[config.mk]
export PLATFORM = asap7
export DESIGN_NAME = alu_arbiter
export DESIGN_NICKNAME = d
export VERILOG_FILES = /design/src/rtl/alu_arbiter.sv
export SDC_FILE = /design/constraint.sdc
export NUM_CORES = 1
export LEC_CHECK = 0
export ABC_CLOCK_PERIOD_IN_PS = 500
export BUFFER_PORTS_ARGS = -buffer_cell BUFx2_ASAP7_75t_R
export CORE_MARGIN = 1.2
export CORE_UTILIZATION = 44
export CORNER = TC
export CTS_BUF_LIST = BUFx8_ASAP7_75t_R
export CTS_CLUSTER_SIZE = 24
export DETAILED_ROUTE_END_ITERATION = 8
export PLACE_DENSITY_LB_ADDON = 0.2
export SYNTH_ARGS = -nofsm -noshare
export SYNTH_HDL_FRONTEND = slang
export SYNTH_SLANG_ARGS = --single-unit
[constraint.sdc]
# times in ps, capacitances in fF
create_clock -name clk -period 500 [get_ports clk]
set_clock_uncertainty 5 [all_clocks]
set_input_delay 100 -clock clk [delete_from_list [all_inputs] [get_ports clk]]
set_output_delay 100 -clock clk [all_outputs]
set_load 2 [all_outputs]
[src/rtl/alu_arbiter.sv]
// Two-requester front end for a shared combinational ALU: round-robin grant,
// registered operands, captured result/flags returned over a valid/ready response.
module alu_arbiter #(
  parameter int WORD_SIZE = 32,
  parameter int OP_WIDTH  = 3
) (
  input  logic                 clk,
  input  logic                 rst,
  input  logic                 req0_valid,
  output logic                 req0_ready,
  input  logic [OP_WIDTH-1:0]  req0_op,
  input  logic [WORD_SIZE-1:0] req0_arg1,
  input  logic [WORD_SIZE-1:0] req0_arg2,
  input  logic                 req1_valid,
  output logic                 req1_ready,
  input  logic [OP_WIDTH-1:0]  req1_op,
  input  logic [WORD_SIZE-1:0] req1_arg1,
  input  logic [WORD_SIZE-1:0] req1_arg2,
  output logic                 rsp0_valid,
  input  logic                 rsp0_ready,
  output logic                 rsp1_valid,
  input  logic                 rsp1_ready,
  output logic [WORD_SIZE-1:0] rsp_result,
  output logic                 rsp_zero,
  output logic                 rsp_pos,
  output logic [OP_WIDTH-1:0]  alu_op,
  output logic [WORD_SIZE-1:0] alu_arg1,
  output logic [WORD_SIZE-1:0] alu_arg2,
  input  logic [WORD_SIZE-1:0] alu_result,
  input  logic                 alu_zero,
  input  logic                 alu_pos,
  output logic                 busy,
  output logic                 owner
);

  typedef enum logic [1:0] {IDLE, ISSUE, RESP} state_t;

  state_t                 r_state, w_next;
  logic                   r_last_grant;
  logic                   r_owner;
  logic [OP_WIDTH-1:0]    r_alu_op;
  logic [WORD_SIZE-1:0]   r_alu_arg1, r_alu_arg2;
  logic [WORD_SIZE-1:0]   r_rsp_result;
  logic                   r_rsp_zero, r_rsp_pos;
  logic                   w_idle, w_req_hs, w_rsp_hs;

  assign w_idle = (r_state == IDLE);

  // Contention goes to whoever did not win last; an uncontested request always wins.
  assign req0_ready = w_idle & req0_valid & (~req1_valid | r_last_grant);
  assign req1_ready = w_idle & req1_valid & (~req0_valid | ~r_last_grant);
  assign w_req_hs   = req0_ready | req1_ready;

  assign rsp0_valid = (r_state == RESP) & ~r_owner;
  assign rsp1_valid = (r_state == RESP) &  r_owner;
  assign w_rsp_hs   = (rsp0_valid & rsp0_ready) | (rsp1_valid & rsp1_ready);

  always_ff @(posedge clk) begin
    if (rst) r_state <= IDLE;
    else     r_state <= w_next;
  end

  always_comb begin
    w_next = r_state;
    case (r_state)
      IDLE:    if (w_req_hs) w_next = ISSUE;
      ISSUE:   w_next = RESP;
      RESP:    if (w_rsp_hs) w_next = IDLE;
      default: w_next = IDLE;
    endcase
  end

  always_ff @(posedge clk) begin
    if (rst) begin
      r_last_grant <= 1'b1;
      r_owner      <= 1'b0;
      r_alu_op     <= '0;
      r_alu_arg1   <= '0;
      r_alu_arg2   <= '0;
      r_rsp_result <= '0;
      r_rsp_zero   <= 1'b0;
      r_rsp_pos    <= 1'b0;
    end else begin
      if (w_req_hs) begin
        r_owner      <= req1_ready;
        r_last_grant <= req1_ready;
        r_alu_op     <= req1_ready ? req1_op   : req0_op;
        r_alu_arg1   <= req1_ready ? req1_arg1 : req0_arg1;
        r_alu_arg2   <= req1_ready ? req1_arg2 : req0_arg2;
      end
      if (r_state == ISSUE) begin
        r_rsp_result <= alu_result;
        r_rsp_zero   <= alu_zero;
        r_rsp_pos    <= alu_pos;
      end
    end
  end

  assign alu_op     = r_alu_op;
  assign alu_arg1   = r_alu_arg1;
  assign alu_arg2   = r_alu_arg2;
  assign rsp_result = r_rsp_result;
  assign rsp_zero   = r_rsp_zero;
  assign rsp_pos    = r_rsp_pos;
  assign busy       = ~w_idle;
  assign owner      = r_owner;

endmodule
==> impl_summary.txt <==
----------------------------------------------------
[Run status]
  Run status ... finished clean

[Die]
  Starting density of the core ... 45.58%
  Overall die height ... approximately 15 um
  Area of the die ... roughly 240 um2
  Num ports ... 281
  Site row count ... 47
  Core region area ... 164.5 um2
  Die span in x ... around 15 um

[STA]
  Total negative setup slack ... 0 ps
  Clock period minus worst slack ... 358.4 ps
  RSZ-0062 raised after global routing ... no
  Hold_ws ... 53.40 ps
  Worst-case setup margin in the final layout ... between 100 and 150 ps
  Endpoints failing setup ... 0
  Actual slew at the worst max-slew pin ... about 220 ps
  Final hold viol count ... 0
  Slew margin rel. ... 30.28%
  Final critical-path share of the clock period ... between 70 and 80%
  Top achievable clock speed ... 2791 MHz
  Pins Over Slew Limit ... 0

[Final layout]
  Top library cells by usage in the layout, fill and taps aside ... BUFx2 (280), OR3x1 (169), INVx1 (107)
  Post-Route Utilization ... 58.62%
  Layout area overhead ... 28.61%
  Count of nets after finishing ... 1042
  Antenna cell count ... 0
  Most common cell after layout, fill and taps aside ... BUFx2
  Post-route cell area ... 96.40 um2
  Fraction of layout cells with a size suffix above 1 ... roughly 47%

[Placed design]
  Number of port buffers ... 280
  Half-perimeter wire length after placement ... 1509 um
  Placer congestion estimate ... 0.5678
  Pre-CTS setup slack ... 129.7 ps
  Total placed instance area ... 93.63 um2

[Worst hold path]
  Hold/Removal Path Class ... input port to flop

[GRT]
  Wire length of the first global-routing pass ... 3169 um
  Pin count of the biggest net entering global routing ... 73
  Grt total ovfl ... 0
  Total routing usage reported by global routing ... between 10% and 20%
  Via count of the first global-routing pass ... approximately 6400

[Clock network]
  Max Root-Sink Buffers ... 2
  Number of buffers created by CTS ... 9
  Gates resized, CTS repair ... 0
  Setup Buffers After CTS ... 0
  Hold-fix buffer count after cts ... 0
  Level count of the clock H-tree ... 3
  Clock-pin slew reported for the worst setup and hold paths after clock tree synthesis ... 21 ps
  Root Buffer ... BUFx8
  Later-pin clock latency in the skew report ... 56 ps
  Number of sinks on the clock net ... roughly 110
  TritonCTS clock tree ... built

[Routing]
  Antenna viol nets, final ... 0
  Routed wire length ... approximately 2000 um
  Post-detailed-route via-to-cell ratio ... 6.780
  Length of the first detailed-routing pass in iterations ... 4
  Post-DR wirelength/cell ... 2.101 um
  Via total after detailed routing ... 6556
  DRC violation count after routing ... 0
  Initial DRC count ... about 300

[Yosys]
  Register area share after synthesis ... 40.85%
  Number of nets produced by synthesis ... 800
  Count of mapped cells out of synthesis ... around 630
  Fraction of post-synthesis cell area in the top cell type by area ... roughly two fifths
  Cell area after synthesis ... 74.96 um2
  Cell type with the largest total area after synthesis ... DFFHQNx1
  Library cells used by synthesis ... 20
  #FFs+latches synth ... 105
  Per-instance average area after synthesis ... 0.1197 um2
  Most area-consuming cells after synthesis ... DFFHQNx1 (41%), OR3x1 (20%), AND4x2 (9.6%)
  Yosys Warn Count ... 1

[Setup path]
  Startpoint kind of the worst setup timing path ... flop
  Sort of element at the end of the critical path ... output pin
  Crit path arrival time ... between 200 and 300 ps
  CP required ... roughly 400 ps
  CP Max Fanout ... 35
  Setup CP Type ... flop to output pin

[Power and ir drop]
  Leakage power of the design ... 81.01 nW
  Total power divided by cell area ... 7272 mW/mm2
  Worst vdd rail ir drop ... 2952 uV

[Job]
  Max-capacitance violation count ... 0

----------------------------------------------------
[where the power goes]
part           internal (W)  switching, W
Sequential         0.000292     0.0000178
Clock             0.0000714     0.0000981
Combinational      0.000110      0.000111
[cell usage after synthesis]
cell type	number
AND2x4	1
AND3x1	2
AND4x1	6
AND4x2	62
AO211x2	1
AO21x2	1
BUFx2	28
BUFx3	18
BUFx4f	1
BUFx6f	12
DFFHQNx1	105
INVx1	108
INVx3	1
INVx4	1
NAND2x1	69
NOR2x1	2
OA211x2	35
OA21x2	3
OR2x2	1
OR3x1	169
[logic make-up (layout without fill, tap and decap cells)]
kind of cell           after synthesis  after routing  share of synthesized area, %
DFF                                105            105                         40.85
buffers and inverters              169            416                         13.83
AOI/OAI and AO/OA                   40             40                         6.302
and+or+nand+nor                    312            312                         39.02
[cell type report]
type	instances	area, um2
sequential	105	30.62
inverter	110	4.899
multi-input combinational	352	33.97
clock buffer	9	1.575
tap	94	2.741
fill	945	68.06
timing repair buffer	290	21.40
clock inverter	7	1.196
[sequential cells by signal (all words and copies together), names as in the netlist]
name          count
r_state           2
r_last_grant      1
owner             1
rsp_pos           1
rsp_zero          1
alu_arg2         32
alu_op            3
rsp_result       32
alu_arg1         32
[metal layers]
metal,up-vias,global-route usage (%),wire (um)
M7,-,0,0
M4,171,4.887,260
M3,502,17.87,862
M2,3304,21.12,723
M1,2579,-,-
M6,0,0,0
M5,0,5.897,185
[path summary, 6_finish.rpt]
check              startpoint          end  slack, ps  depth (start not counted)
setup reg to reg   r_state[1]    alu_op[0]        167                          6
setup / recovery   r_state[0]   req1_ready        142                          5
hold / removal            rst   r_state[0]         53                          2
hold reg to reg   alu_arg1[8]  alu_arg1[8]         62                          2
[critical path, stage by stage (launching register included)]
cell	delay (ps)
DFFHQNx1	59
AND2x4	26
INVx4	8
AO211x2	27
INVx3	37
BUFx2	38
[per-stage QoR]
stage | std cells | total power (W)
6_report | 967 | 0.0007011
3_5_place_dp | 951 | 0.0005416
2_1_floorplan | 626 | 0.0004846
4_1_cts | 967 | 0.0007047
5_1_grt | 967 | 0.0007233
3_3_place_gp | 951 | 0.0005386
No activity file was read; power rests on OpenSTA's default activity.
